<file path="src/rtl/aes_pkg.sv">
// aes_pkg: shared AES types for the cipher-core blocks.
// Sparse one-hot FSM encoding keeps single bit flips detectable as illegal states.
package aes_pkg;

    typedef enum logic [1:0] {
        CIPH_FWD = 2'b01,
        CIPH_INV = 2'b10
    } ciph_op_e;

    typedef enum logic [2:0] {
        MIX_IDLE = 3'b001,
        MIX_BUSY = 3'b010,
        MIX_DONE = 3'b100
    } mix_iter_state_e;

endpackage

</file>
<file path="src/rtl/aes_mix_single_column.sv">
// aes_mix_single_column: combinational MixColumns / InvMixColumns on one column.
// An op that is neither CIPH_FWD nor CIPH_INV yields an all-zero column.
module aes_mix_single_column
    import aes_pkg::*;
(
    input  ciph_op_e          op_i,
    input  logic [3:0][7:0]   data_i,
    output logic [3:0][7:0]   data_o
);

    function automatic logic [7:0] xtime(input logic [7:0] a);
        return {a[6:0], 1'b0} ^ (a[7] ? 8'h1b : 8'h00);
    endfunction

    // Multiply by a 4-bit constant as a sum of a, 2a, 4a, 8a.
    function automatic logic [7:0] gmul(input logic [7:0] a, input logic [3:0] c);
        logic [7:0] a2, a4, a8;
        a2 = xtime(a);
        a4 = xtime(a2);
        a8 = xtime(a4);
        return ({8{c[0]}} & a) ^ ({8{c[1]}} & a2) ^ ({8{c[2]}} & a4) ^ ({8{c[3]}} & a8);
    endfunction

    logic [3:0][3:0] coef;
    logic            op_ok;

    // Row r sums coef[j] * data_i[r+j]: forward {2,3,1,1}, inverse {e,b,d,9}.
    always_comb begin
        op_ok  = (op_i == CIPH_FWD) || (op_i == CIPH_INV);
        coef   = (op_i == CIPH_INV) ? {4'h9, 4'hd, 4'hb, 4'he} : {4'h1, 4'h1, 4'h3, 4'h2};
        data_o = '0;
        for (int r = 0; r < 4; r++) begin
            for (int j = 0; j < 4; j++) begin
                data_o[r] = data_o[r] ^ gmul(data_i[2'(r + j)], coef[j]);
            end
            data_o[r] = op_ok ? data_o[r] : 8'h00;
        end
    end

endmodule

</file>
<file path="src/rtl/aes_mix_columns_iter.sv">
// aes_mix_columns_iter: handshaked MixColumns engine sharing NumColUnits column
// units over the four columns of the state, one group of columns per pass.
module aes_mix_columns_iter
    import aes_pkg::*;
#(
    parameter  int NumColUnits = 1,
    localparam int NumPasses   = 4 / NumColUnits
) (
    input  logic                  clk_i,
    input  logic                  rst_ni,
    input  logic                  clear_i,
    input  logic                  in_valid_i,
    output logic                  in_ready_o,
    input  ciph_op_e              op_i,
    input  logic [3:0][3:0][7:0]  state_i,
    output logic                  out_valid_o,
    input  logic                  out_ready_i,
    output logic [3:0][3:0][7:0]  state_o,
    output logic                  op_err_o
);

    localparam int CntW = (NumPasses > 1) ? $clog2(NumPasses) : 1;

    if (!(NumColUnits == 1 || NumColUnits == 2 || NumColUnits == 4)) begin : g_bad_units
        $error("NumColUnits must be 1, 2 or 4");
    end

    mix_iter_state_e                      fsm_q, fsm_d;
    ciph_op_e                             op_q, op_d;
    logic [CntW-1:0]                      cnt_q, cnt_d;
    logic [3:0][3:0][7:0]                 state_q, state_d;
    logic [NumColUnits-1:0][3:0][7:0]     col_in, col_out;
    logic                                 last_pass;

    always_comb begin
        col_in = '0;
        for (int k = 0; k < NumColUnits; k++) begin
            col_in[k] = state_q[2'(int'(cnt_q) * NumColUnits + k)];
        end
    end

    for (genvar k = 0; k < NumColUnits; k++) begin : g_col
        aes_mix_single_column u_col (
            .op_i   (op_q),
            .data_i (col_in[k]),
            .data_o (col_out[k])
        );
    end

    assign last_pass = (cnt_q == CntW'(NumPasses - 1));

    always_comb begin
        fsm_d   = fsm_q;
        op_d    = op_q;
        cnt_d   = cnt_q;
        state_d = state_q;
        case (fsm_q)
            MIX_IDLE: begin
                if (in_valid_i) begin
                    state_d = state_i;
                    op_d    = op_i;
                    cnt_d   = '0;
                    fsm_d   = MIX_BUSY;
                end
            end
            MIX_BUSY: begin
                for (int c = 0; c < 4; c++) begin
                    if (c / NumColUnits == int'(cnt_q)) state_d[c] = col_out[c % NumColUnits];
                end
                cnt_d = last_pass ? '0 : cnt_q + 1'b1;
                fsm_d = last_pass ? MIX_DONE : MIX_BUSY;
            end
            MIX_DONE: fsm_d = out_ready_i ? MIX_IDLE : MIX_DONE;
            default:  fsm_d = MIX_IDLE;
        endcase
        if (clear_i) begin
            fsm_d   = MIX_IDLE;
            op_d    = ciph_op_e'(2'b00);
            cnt_d   = '0;
            state_d = '0;
        end
    end

    always_ff @(posedge clk_i or negedge rst_ni) begin
        if (!rst_ni) begin
            fsm_q   <= MIX_IDLE;
            op_q    <= ciph_op_e'(2'b00);
            cnt_q   <= '0;
            state_q <= '0;
        end else begin
            fsm_q   <= fsm_d;
            op_q    <= op_d;
            cnt_q   <= cnt_d;
            state_q <= state_d;
        end
    end

    assign in_ready_o  = (fsm_q == MIX_IDLE);
    assign out_valid_o = (fsm_q == MIX_DONE);
    assign state_o     = out_valid_o ? state_q : '0;
    assign op_err_o    = out_valid_o && !(op_q == CIPH_FWD || op_q == CIPH_INV);

    a_valid_done: assert property (@(posedge clk_i) disable iff (!rst_ni)
        out_valid_o |-> fsm_q == MIX_DONE);
    a_out_stable: assert property (@(posedge clk_i) disable iff (!rst_ni)
        out_valid_o && !out_ready_i && !clear_i |=> $stable(state_o));

endmodule

</file>
<file path="config.mk">
export PLATFORM = asap7
export DESIGN_NAME = aes_mix_columns_iter
export DESIGN_NICKNAME = d
export VERILOG_FILES = /design/src/rtl/aes_pkg.sv /design/src/rtl/aes_mix_single_column.sv /design/src/rtl/aes_mix_columns_iter.sv
export SDC_FILE = /design/constraint.sdc
export NUM_CORES = 1
export LEC_CHECK = 0
export BUFFER_PORTS_ARGS = -buffer_cell BUFx4_ASAP7_75t_R
export CORE_MARGIN = 0.75
export CORE_UTILIZATION = 40
export CORNER = WC
export CTS_BUF_LIST = BUFx16f_ASAP7_75t_R
export DETAILED_ROUTE_END_ITERATION = 10
export GPL_TIMING_DRIVEN = 0
export HOLD_SLACK_MARGIN = 6.0
export PLACE_DENSITY = 0.65
export SLEW_MARGIN = 20
export SYNTH_ARGS = -nofsm -noshare
export SYNTH_HDL_FRONTEND = slang
export SYNTH_HIERARCHICAL = 1
export SYNTH_MINIMUM_KEEP_SIZE = 0
export SYNTH_SLANG_ARGS = --single-unit
</file>
<file path="constraint.sdc">
# times in ps, capacitances in fF
create_clock -name clk_i -period 990 [get_ports clk_i]
set_clock_uncertainty 5 [all_clocks]
set_input_delay 198 -clock clk_i [delete_from_list [all_inputs] [get_ports clk_i]]
set_output_delay 198 -clock clk_i [all_outputs]
set_load 0.5 [all_outputs]
</file>
# After elaboration in Yosys (flattened, before gate mapping)
# Index checks and enable logic that the tools add are counted.
word_totals:
  output_inout_bits: 131
  input_bits: 135
  register_bits: 135
classes:
  magnitude_cmp: 1
  muxes: 34
  n_bitwise: 66
  eq_ne: 14
  n_reduce_logical: 13
  n_addsub: 1
ops:
  columns: ["cell", "n"]
  rows:
  - ["2-to-1 mux 128 bit", 3]
  - ["AND 8 bit", 32]
  - ["case mux 128 bit (2 select lines)", 1]
  - ["XOR 8 bit", 31]
  - ["2-to-1 mux 32 bit", 4]
  - ["binary-select mux 32 bit (select 2 bit)", 1]
  - ["2-to-1 mux 16 bit", 3]
  - ["2-to-1 mux 8 bit", 4]
  - ["2-to-1 mux 5 bit", 6]
  - ["XOR 8 x 5 -> 8 bit", 3]
  - ["!= test 3 bit (second input constant)", 5]
  - ["2-to-1 mux 2 bit", 6]
  - ["2-to-1 mux 3 bit", 4]
  - ["AND reduction 3 bit", 4]
  - ["case mux 3 bit (3 select lines)", 1]
  - ["equality test 2 bit (first input constant)", 2]
  - ["equality test 2 bit (second input constant)", 2]
  - ["less-than comparator 2 x 4 -> 1 bit (second input constant)", 1]
  - ["case mux 2 bit (2 select lines)", 1]
  - ["AND reduction 2 bit", 2]
  - ["nonzero test 2 bit", 2]
  - ["equality test 3 x 1 -> 1 bit (second input constant)", 1]
  - ["equality test 3 x 2 -> 1 bit (second input constant)", 1]
  - ["equality test 3 bit (second input constant)", 1]
  - ["other kinds (8)", 8]

# Longest topological paths before layout
# Gate-level depths: netlist (run 1).
depth:
  ltp_word: 16
  ltp_mapped: 15
  ltp_nobuf: 11

# Modules after synthesis
# The synthesis (run 1) kept the hierarchy.
by_module_without_submodules:
  columns: ["mod", "cells_per_inst", "area_per_inst_um2", "n_inst"]
  rows:
  - ["aes_mix_columns_iter", 1103, 137.650, 1]
  - ["aes_mix_single_column", 239, 30.210, 1]

# Worst setup path after synthesis (run 1)
# OpenSTA, ideal clock, no wires.
synth_path:
  path_type: "flip-flop to flip-flop"
  from: "reg cnt_q[0]"
  to: "reg state_q[53] (netlist name)"
  path_stages_with_launch: 16
  n_path_buf: 4
  setup_slack_ps: 249.2
  setup_time_ps: 33.9
  t_arrival_ps: 701.9
  t_required_ps: 951.1
  cell_sequence: "DFFASRHQNx1 -> BUFx3 -> BUFx2 -> BUFx3 -> NAND2x1 -> OA211x2 -> AO21x1 -> BUFx6f -> XNOR2x1 -> OR3x1 -> XOR2x2 -> OA21x2 -> OR3x1 -> AND3x2 -> AO32x1 -> AO21x2"
synth_lines:
  columns: ["item", "line", "source"]
  rows:
  - ["start: declaration", "aes_mix_columns_iter.sv:30", "logic [CntW-1:0] cnt_q, cnt_d;"]
  - ["start signal: assignment", "aes_mix_columns_iter.sv:93", "cnt_q <= cnt_d;"]
  - ["end signal: assignment", "aes_mix_columns_iter.sv:94", "state_q <= state_d;"]
  - ["end: declaration", "aes_mix_columns_iter.sv:31", "logic [3:0][3:0][7:0] state_q, state_d;"]

==> results of run 1 <==
[per-layer routing]
layer	vias up	share of wire, %
M7	-	0
M6	0	0
M5	0	3.3
M4	217	14
M3	1471	48
M2	7970	35
M1	5004	-
[metrics by stage]
stage	util [%]	cells	hold WS [ps]
after floorplan	-	1392	118
after global placement	50.1	1803	124
after detailed placement	50.3	1805	123
after CTS	52.0	1836	115
after global routing	52.0	1836	113
final	52.0	1836	115
[flip-flops by register name (all words and copies together), names as in the netlist]
register  flops
state_q     128
fsm_q         3
cnt_q         2
op_q          2
[how the worst min path moves through the flow]
| stage | end | slack, ps | from |
|---|---|---|---|
| 2_1_floorplan | state_q[56]$_DFFE_PN0P_ | 118 | state_q[56]$_DFFE_PN0P_ |
| 3_3_place_gp | state_q[84]$_DFFE_PN0P_ | 124 | state_q[84]$_DFFE_PN0P_ |
| 3_5_place_dp | state_q[123]$_DFFE_PN0P_ | 123 | state_q[123]$_DFFE_PN0P_ |
| 4_1_cts | state_q[27]$_DFFE_PN0P_ | 115 | rst_ni |
| 5_1_grt | state_q[27]$_DFFE_PN0P_ | 113 | rst_ni |
| 6_report | state_q[27]$_DFFE_PN0P_ | 115 | rst_ni |
[where the power goes]
part	leakage, nW	switching, mW	internal (mW)
clock network	136	0.0624	0.0964
registers	286	0.0113	0.106
logic	2290	0.0787	0.0868
total	2720	0.152	0.289
[layout make-up]
class | count | area [um2]
Fill cell | 2157 | 189
Multi-Input combinational cell | 845 | 89.8
Sequential cell | 135 | 51.2
Timing Repair Buffer | 267 | 28.0
Buffer | 133 | 12.7
Inverter | 144 | 6.37
Tie cell | 135 | 5.90
Clock buffer | 17 | 5.45
Tap cell | 146 | 4.26
Clock inverter | 14 | 1.08
[worst max-delay path, delay by kind of cell, from the launching register on]
kind | cells | cell delay [ps]
AO/OA/AOI/OAI | 7 | 286
flip-flops | 1 | 79
XOR/XNOR | 2 | 129
AND/OR/NAND/NOR | 2 | 96
buffers and inverters | 4 | 189
==> out/results.ini, run 1 <==
[grt]
gr-total-overflow = 0
gr-usage-m3_pct = 29.5
use_m2_pct = 34.5
grtUsageTotal_pct = 14.6
grt_util_m4_pct = 4.13
busiest_layer = M2
grt_pass1_vias = 12700
grt_max_degree = 52
grt_pass1_wl_um = 7990

[outcome]
outcome = completed

[clocking]
cts_hold_buf = 0
cts_buffer_depth = 2
numCtsBuffers = 17
cts_setup_buffers = 0
clk_pin_slew_worst_paths_ps = 17
clockRootBuffer = BUFx16f
clkSinkCount = 135
clock_latency_ps = 87
tritoncts = built
cts_htree_levels = 4
postCtsResizedCells = 0

[die]
die_h_um = 21.5
dieArea_um2 = 463
ios = 266
rows = 73
start_util_pct = 40.7
coreArea_um2 = 394
die_w_um = 21.5

[sta]
slew_headroom_pct = 53.7
worstMarginPinSlew_ps = 148
setup_viol = 0
period_share_pct = 84.3
finalWorstSetupSlack_ps = 155
rsz0062_at_grt = false
max_freq_mhz = 1200
hold_violations = 0
fin_setup_tns_ps = 0
slew_violations = 0
period_needed_ps = 835

[placed_design]
gp_congestion = 0.602
io_buffers = 265
placed_area_um2 = 198
hpwlAfterDp_um = 4470
dp_slack_ps = 171

[finish]
design_area_um2 = 205
area_growth_pct = 27.9
final_common_cell = BUFx4
fin_nets = 1813
drive_gt1_share_pct = 42.1
num_antenna_cells = 0
layout_common_cells = BUFx4, NOR2x1, AND3x1

[worst_setup_path]
cp-endpoint = state_q[37]$_DFFE_PN0P_
crit_arrival_ps = 879
reg2regPathDepth = 15
crit_fanout = 10
r2r_end = state_q[37]$_DFFE_PN0P_
crit_chain = BUFx3 > BUFx2 > BUFx2 > NOR2x1 > AO21x1 > AO21x1 > BUFx6f > XNOR2x1 > OR3x1 > XOR2x2 > OA21x2 > OA21x2 > OA21x2 > AO32x1 > AO21x2
path_common_cell = OA21x2
endpoint_kind = flop
crit_slowest_cell = DFFASRHQNx1
start_kind = flop
required_ps = 1034
slowest_delay_ps = 79
regToRegSetupSlack_ps = 155
setup.worst_path.start = cnt_q[0]$_DFFE_PN0P_
reg2reg_from = cnt_q[0]$_DFFE_PN0P_
critPathKind = flop to flop

[hold_path]
min_path_type = input pin to asynchronous set/reset pin

[power_and_ir_drop]
power_density_nw_per_um2 = 2170
power.total_uw = 444
leakage_nw = 2720
peakVddDrop_mv = 1.71

[synthesis]
synth_area_um2 = 160
syn_area_per_cell_um2 = 0.127
yosys_warnings = 33
syn_inst = 1258

[drt]
m4RoutedLength_um = 793
wl_m2_um = 1980
first_iter_violations = 407
post_drt_via_cell_ratio = 7.99
antenna_left = 0
firstDrtPassIters = 4
drc = 0
m3_wirelength_um = 2740
route.vias.total = 14700
routedWlPerCell_um = 3.11
finalWirelength_um = 5700

[job]
maxCapViolCount = 0

Power figures use the tool's default switching activity.
==> inputs of run 2 (changes only) <==
Clock period 990 ps to 795 ps, I/O delays scaled along.
==> out/results.ini, run 2 (same netlist as run 1, synthesis figures left out) <==
[die]
dieArea_um2 = 463  ; unchanged
die_h_um = 21.5  ; unchanged
start_util_pct = 40.7  ; unchanged
ios = 266  ; unchanged
coreArea_um2 = 394  ; unchanged
die_w_um = 21.5  ; unchanged
rows = 73  ; unchanged

[finish]
design_area_um2 = 205  ; about the same
top_register = state_q  ; unchanged
seqCellArea_um2 = 51.2  ; unchanged
drive_gt1_share_pct = 42.5  ; was 42.1%
area_growth_pct = 28.3  ; was 27.9%
reg.largest.list = state_q: 128 flops, fsm_q: 3 flops  ; unchanged
final_common_cell = BUFx4  ; unchanged
num_antenna_cells = 0  ; unchanged
fillers = 2151  ; was 2157
fin_nets = 1818  ; was 1813
layout_common_cells = BUFx4, NOR2x1, AND3x1  ; unchanged
final_core_util_pct = 52.2  ; was 52.0%
largest_reg_flops = 128  ; unchanged
multiInputGateArea_um2 = 90.0  ; was 89.8 um2

[drt]
finalWirelength_um = 5700  ; about the same
post_drt_via_cell_ratio = 7.96  ; was 7.99
route.vias.total = 14700  ; about the same
first_iter_violations = 401  ; was 407
antenna_left = 0  ; unchanged
routedWlPerCell_um = 3.10  ; was 3.11 um
firstDrtPassIters = 4  ; unchanged
drc = 0  ; unchanged

[worst_setup_path]
crit_chain = BUFx3 > BUFx3 > NAND2x1 > OA211x2 > AO21x1 > XOR2x2 > XOR2x1 > AND3x2 > NOR3x1 > OA211x2 > AO21x1 > AO32x1 > AO21x2  ; was BUFx3 > BUFx2 > BUFx2 > NOR2x1 > AO21x1 > AO21x1 > BUFx6f > XNOR2x1 > OR3x1 > XOR2x2 > OA21x2 > OA21x2 > OA21x2 > AO32x1 > AO21x2
crit_slowest_cell = DFFASRHQNx1  ; unchanged
crit_arrival_ps = 851  ; was 879 ps
cpLargestDelayFamily = compound AO/OA/AOI/OAI gates  ; unchanged
r2r_end = state_q[59]$_DFFE_PN0P_  ; was state_q[37]$_DFFE_PN0P_
critPathKind = flop to flop  ; unchanged
required_ps = 863  ; was 1034 ps
start_kind = flop  ; unchanged
crit_fanout = 18  ; was 10
reg2reg_from = cnt_q[0]$_DFFE_PN0P_  ; unchanged
slowest_delay_ps = 79  ; about the same
reg2regPathDepth = 13  ; was 15
regToRegSetupSlack_ps = 12  ; was 155 ps
critPathBufInv = 2  ; was 4
endpoint_kind = flop  ; unchanged
setup.worst_path.start = cnt_q[0]$_DFFE_PN0P_  ; unchanged

[grt]
grtUsageTotal_pct = 14.6  ; about the same
grt_pass1_vias = 12700  ; about the same
grt_max_degree = 52  ; unchanged
gr-total-overflow = 0  ; unchanged
grt_pass1_wl_um = 7990  ; about the same

[placed_design]
hpwlAfterDp_um = 4470  ; unchanged
placed_area_um2 = 198  ; unchanged
dp_slack_ps = -24.3  ; was 171 ps
io_buffers = 265  ; unchanged
gp_congestion = 0.602  ; unchanged

[clocking]
clockRootBuffer = BUFx16f  ; unchanged
cts_hold_buf = 0  ; unchanged
clk_pin_slew_worst_paths_ps = 17  ; about the same
clkSinkCount = 135  ; unchanged
cts_buffer_depth = 2  ; unchanged
cts_htree_levels = 4  ; unchanged
numCtsBuffers = 17  ; unchanged
tritoncts = built  ; unchanged
clock_latency_ps = 87  ; about the same

[outcome]
outcome = completed  ; unchanged

[power_and_ir_drop]
p_sw_share_pct = 34.4  ; was 34.3%
peakVddDrop_mv = 2.14  ; was 1.71 mV
p_sw_uw = 191  ; was 152 uW
clockPowerShare_pct = 35.7  ; was 35.8%
leakage_nw = 2730  ; was 2720 nW
seq_power_share_pct = 26.4  ; about the same
combPwrFrac_pct = 38.0  ; was 37.8%
power_density_nw_per_um2 = 2700  ; was 2170 nW/um2
p_int_uw = 361  ; was 289 uW

[hold_path]
min_path_type = input pin to asynchronous set/reset pin  ; unchanged

[sta]
worstMarginPinSlew_ps = 157  ; was 148 ps
period_share_pct = 98.6  ; was 84.3%
finalWorstSetupSlack_ps = 11.5  ; was 155 ps
setup_viol = 0  ; unchanged
rsz0062_at_grt = false  ; unchanged
max_freq_mhz = 1280  ; was 1200 MHz
period_needed_ps = 783  ; was 835 ps
slew_headroom_pct = 50.9  ; was 53.7%
hold_violations = 0  ; unchanged
slew_violations = 0  ; unchanged

[job]
maxCapViolCount = 0  ; unchanged

## run 2: stage by stage
step	TNS (ps)	std cells	hold WS [ps]	power [mW]
after global placement	-420	1803	124	0.350
after detailed placement	-522	1805	123	0.352
after floorplan	0	1392	111	0.305
after CTS	0	1837	75.5	0.550
after global routing	0	1841	74.4	0.567
final	0	1841	74.6	0.554
## run 2: power groups by stage
stage	logic [mW]	registers (mW)	clock network, mW
after global placement	0.202	0.148	0
after global routing	0.217	0.147	0.204
after CTS	0.206	0.146	0.198
after floorplan	0.160	0.145	0
final	0.210	0.146	0.198
after detailed placement	0.205	0.148	0
## run 2: worst reg2reg max path, stage by stage (launching register included)
cell and delay, ps:
DFFASRHQNx1 79, BUFx3 48, BUFx3 75, NAND2x1 24, OA211x2 55, AO21x1 56, XOR2x2 71, XOR2x1 50
AND3x2 63, NOR3x1 34, OA211x2 53, AO21x1 58, AO32x1 61, AO21x2 37
## run 2: area by class of cell
| class | instances | share of cell area (%) |
|---|---|---|
| tap | 146 | 2.07 |
| tie | 135 | 2.87 |
| clock buffer | 17 | 2.65 |
| inverter | 144 | 3.11 |
| buffer | 131 | 6.17 |
| clock inverter | 14 | 0.525 |
| timing repair buffer | 274 | 13.9 |
| multi-input combinational | 845 | 43.8 |
| sequential | 135 | 24.9 |
## run 2: worst max-delay path by stage
stage	cells after the start	to	slack (ps)
detailed placement	15	state_q[37]$_DFFE_PN0P_	-24
global route	14	state_q[3]$_DFFE_PN0P_	5
CTS	14	state_q[35]$_DFFE_PN0P_	3
finish	13	state_q[59]$_DFFE_PN0P_	12
global placement	15	state_q[37]$_DFFE_PN0P_	-21
floorplan	15	state_q[53]$_DFFE_PN0P_	65
## run 2: metal layers
layer  track usage, %  vias to the layer above  wire length [um]  share of wire (%)
M4               4.18                      217               789                 14
M7                  0                        -                 0                  0
M1                  -                     5017                 -                  -
M3               29.5                     1458              2740                 48
M5               3.41                        0               192                3.4
M2               34.4                     7960              1980                 35
M6                  0                        0                 0                  0
## run 2: repair_timing
action                     CTS  global route
setup buffers                2             5
pin swaps                    1             2
resized for setup            2             6
setup endpoints to repair   62            39
==> inputs of run 3 (changes only) <==
Settings changed: CORE_ASPECT_RATIO set to 0.8.
==> out/results.ini, run 3 (same netlist as run 1, synthesis figures left out) <==
[power_and_ir_drop]
leakage_nw = 2730  ; about the same
power.total_uw = 555  ; was 554 uW
peakVddDrop_mv = 1.44  ; was 2.14 mV
power_density_nw_per_um2 = 2710  ; was 2700 nW/um2

[worst_setup_path]
critPathKind = flop to flop  ; unchanged
start_kind = flop  ; unchanged
reg2regPathDepth = 14  ; was 13
crit_arrival_ps = 826  ; was 851 ps
endpoint_kind = flop  ; unchanged
path_common_cell = BUFx3
crit_chain = BUFx3 > BUFx3 > BUFx3 > AO21x1 > AO21x1 > BUFx3 > XOR2x2 > AND3x1 > XNOR2x2 > XNOR2x2 > XNOR2x2 > NOR2x1 > AO32x1 > AO21x2  ; was BUFx3 > BUFx3 > NAND2x1 > OA211x2 > AO21x1 > XOR2x2 > XOR2x1 > AND3x2 > NOR3x1 > OA211x2 > AO21x1 > AO32x1 > AO21x2
crit_fanout = 10  ; was 18
crit_slowest_cell = DFFASRHQNx1  ; unchanged
required_ps = 840  ; was 863 ps
slowest_delay_ps = 84  ; was 79 ps

[grt]
grtUsageTotal_pct = 14.7  ; was 14.6%
gr-total-overflow = 0  ; unchanged
grt_max_degree = 54  ; was 52
grt_pass1_vias = 12700  ; about the same
grt_pass1_wl_um = 8070  ; was 7990 um

[sta]
period_share_pct = 98.2  ; was 98.6%
worstMarginPinSlew_ps = 136  ; was 157 ps
max_freq_mhz = 1280  ; about the same
slew_violations = 0  ; unchanged
rsz0062_at_grt = false  ; unchanged
slew_headroom_pct = 57.6  ; was 50.9%
period_needed_ps = 781  ; was 783 ps
setup_viol = 0  ; unchanged
hold_violations = 0  ; unchanged

[drt]
finalWirelength_um = 5790  ; was 5700 um
route.vias.total = 15100  ; was 14.7k
firstDrtPassIters = 6  ; was 4
post_drt_via_cell_ratio = 8.27  ; was 7.96
routedWlPerCell_um = 3.17  ; was 3.10 um
drc = 0  ; unchanged
antenna_left = 0  ; unchanged
first_iter_violations = 476  ; was 401

[placed_design]
hpwlAfterDp_um = 4530  ; was 4470 um
io_buffers = 265  ; unchanged
place_inst = 1791  ; was 1805
gp_congestion = 0.655  ; was 0.602

[finish]
drive_gt1_share_pct = 42.5  ; about the same
stdcell_count = 1825  ; was 1841
layout_common_cells = BUFx4, NOR2x1, AND3x1  ; unchanged
final_common_cell = BUFx4  ; unchanged
fin_nets = 1816  ; was 1818
final_core_util_pct = 51.4  ; was 52.2%
top_register = state_q  ; unchanged
reg.largest.list = state_q: 128 flops, fsm_q: 3 flops  ; unchanged
num_antenna_cells = 0  ; unchanged
area_growth_pct = 27.9  ; was 28.3%
largest_reg_flops = 128  ; unchanged

[clocking]
clkSinkCount = 135  ; unchanged
cts_htree_levels = 4  ; unchanged
clock_latency_ps = 85  ; was 87 ps
numCtsBuffers = 17  ; unchanged
tritoncts = built  ; unchanged
clockRootBuffer = BUFx16f  ; unchanged
cts_buffer_depth = 2  ; unchanged
clk_pin_slew_worst_paths_ps = 17  ; about the same
cts_hold_buf = 0  ; unchanged

[die]
start_util_pct = 40.2  ; was 40.7%
dieArea_um2 = 463  ; about the same
coreArea_um2 = 398  ; was 394 um2
rows = 66  ; was 73
ios = 266  ; unchanged
die_w_um = 23.9  ; was 21.5 um
die_h_um = 19.4  ; was 21.5 um

[hold_path]
min_path_type = input pin to asynchronous set/reset pin  ; unchanged

[job]
maxCapViolCount = 0  ; unchanged

[outcome]
outcome = completed  ; unchanged

run 3: worst paths after layout:
path                                              start  slack (ps)                      end
max in group asynchronous                        rst_ni         473     fsm_q[0]$_DFFE_PN1P_
worst min register to register  state_q[56]$_DFFE_PN0P_         124  state_q[56]$_DFFE_PN0P_
worst min-delay path                             rst_ni          79  state_q[29]$_DFFE_PN0P_
worst max-delay path               cnt_q[0]$_DFFE_PN0P_          14  state_q[99]$_DFFE_PN0P_
min in group clk_i                              clear_i          95     fsm_q[2]$_DFFE_PN0P_
worst max register to register     cnt_q[0]$_DFFE_PN0P_          14  state_q[99]$_DFFE_PN0P_
run 3: area by class of cell:
type	count	area (um2)
fillers	2175	194
multi-input cells	845	89.9
flip-flops and latches	135	51.2
repair buffers	270	28.2
plain buffers	133	12.9
inverters	144	6.39
tie cells	135	5.90
clock buffers	17	5.45
well taps	132	3.85
clock inverters	14	1.08
run 3: timing repair:
| action | 4_1_cts | 5_1_grt |
|---|---|---|
| gates resized for setup | 7 | 6 |
| setup endpoints to repair | 43 | 55 |
| pin swaps | 0 | 1 |
| setup buffers | 2 | 1 |
run 3: metal layers:
layer | vias to the layer above | routed length (um) | track usage, %
M1 | 5012 | - | -
M3 | 1681 | 2510 | 26.4
M7 | - | 0 | 0
M5 | 9 | 192 | 3.08
M6 | 0 | 6 | 0
M2 | 8132 | 2080 | 37.1
M4 | 261 | 1000 | 5.94
run 3: critical path: cells and delay by family, from the launching register on:
kind	cells	cell delay, ps
xor gates and xnor gates	4	214
buffers and inverters	4	185
and+or+nand+nor	2	94
DFF	1	84
AOI/OAI and AO/OA	4	158
run 3: through the flow:
stage	TNS, ps	hold slack (ps)	cell area [um2]	worst slack (ps)
2_1_floorplan	0	111	166	64.9
3_3_place_gp	-266	121	197	-30.0
3_5_place_dp	-380	122	198	-36.7
4_1_cts	0	78.2	205	2.98
5_1_grt	0	76.5	205	1.65
6_report	0	79.4	205	14.0
run 3: power breakdown:
part	internal, mW	leakage [nW]	switching (mW)
Combinational	0.109	2310	0.100
Sequential	0.132	286	0.0138
Clock	0.120	136	0.0775
Total	0.360	2730	0.192
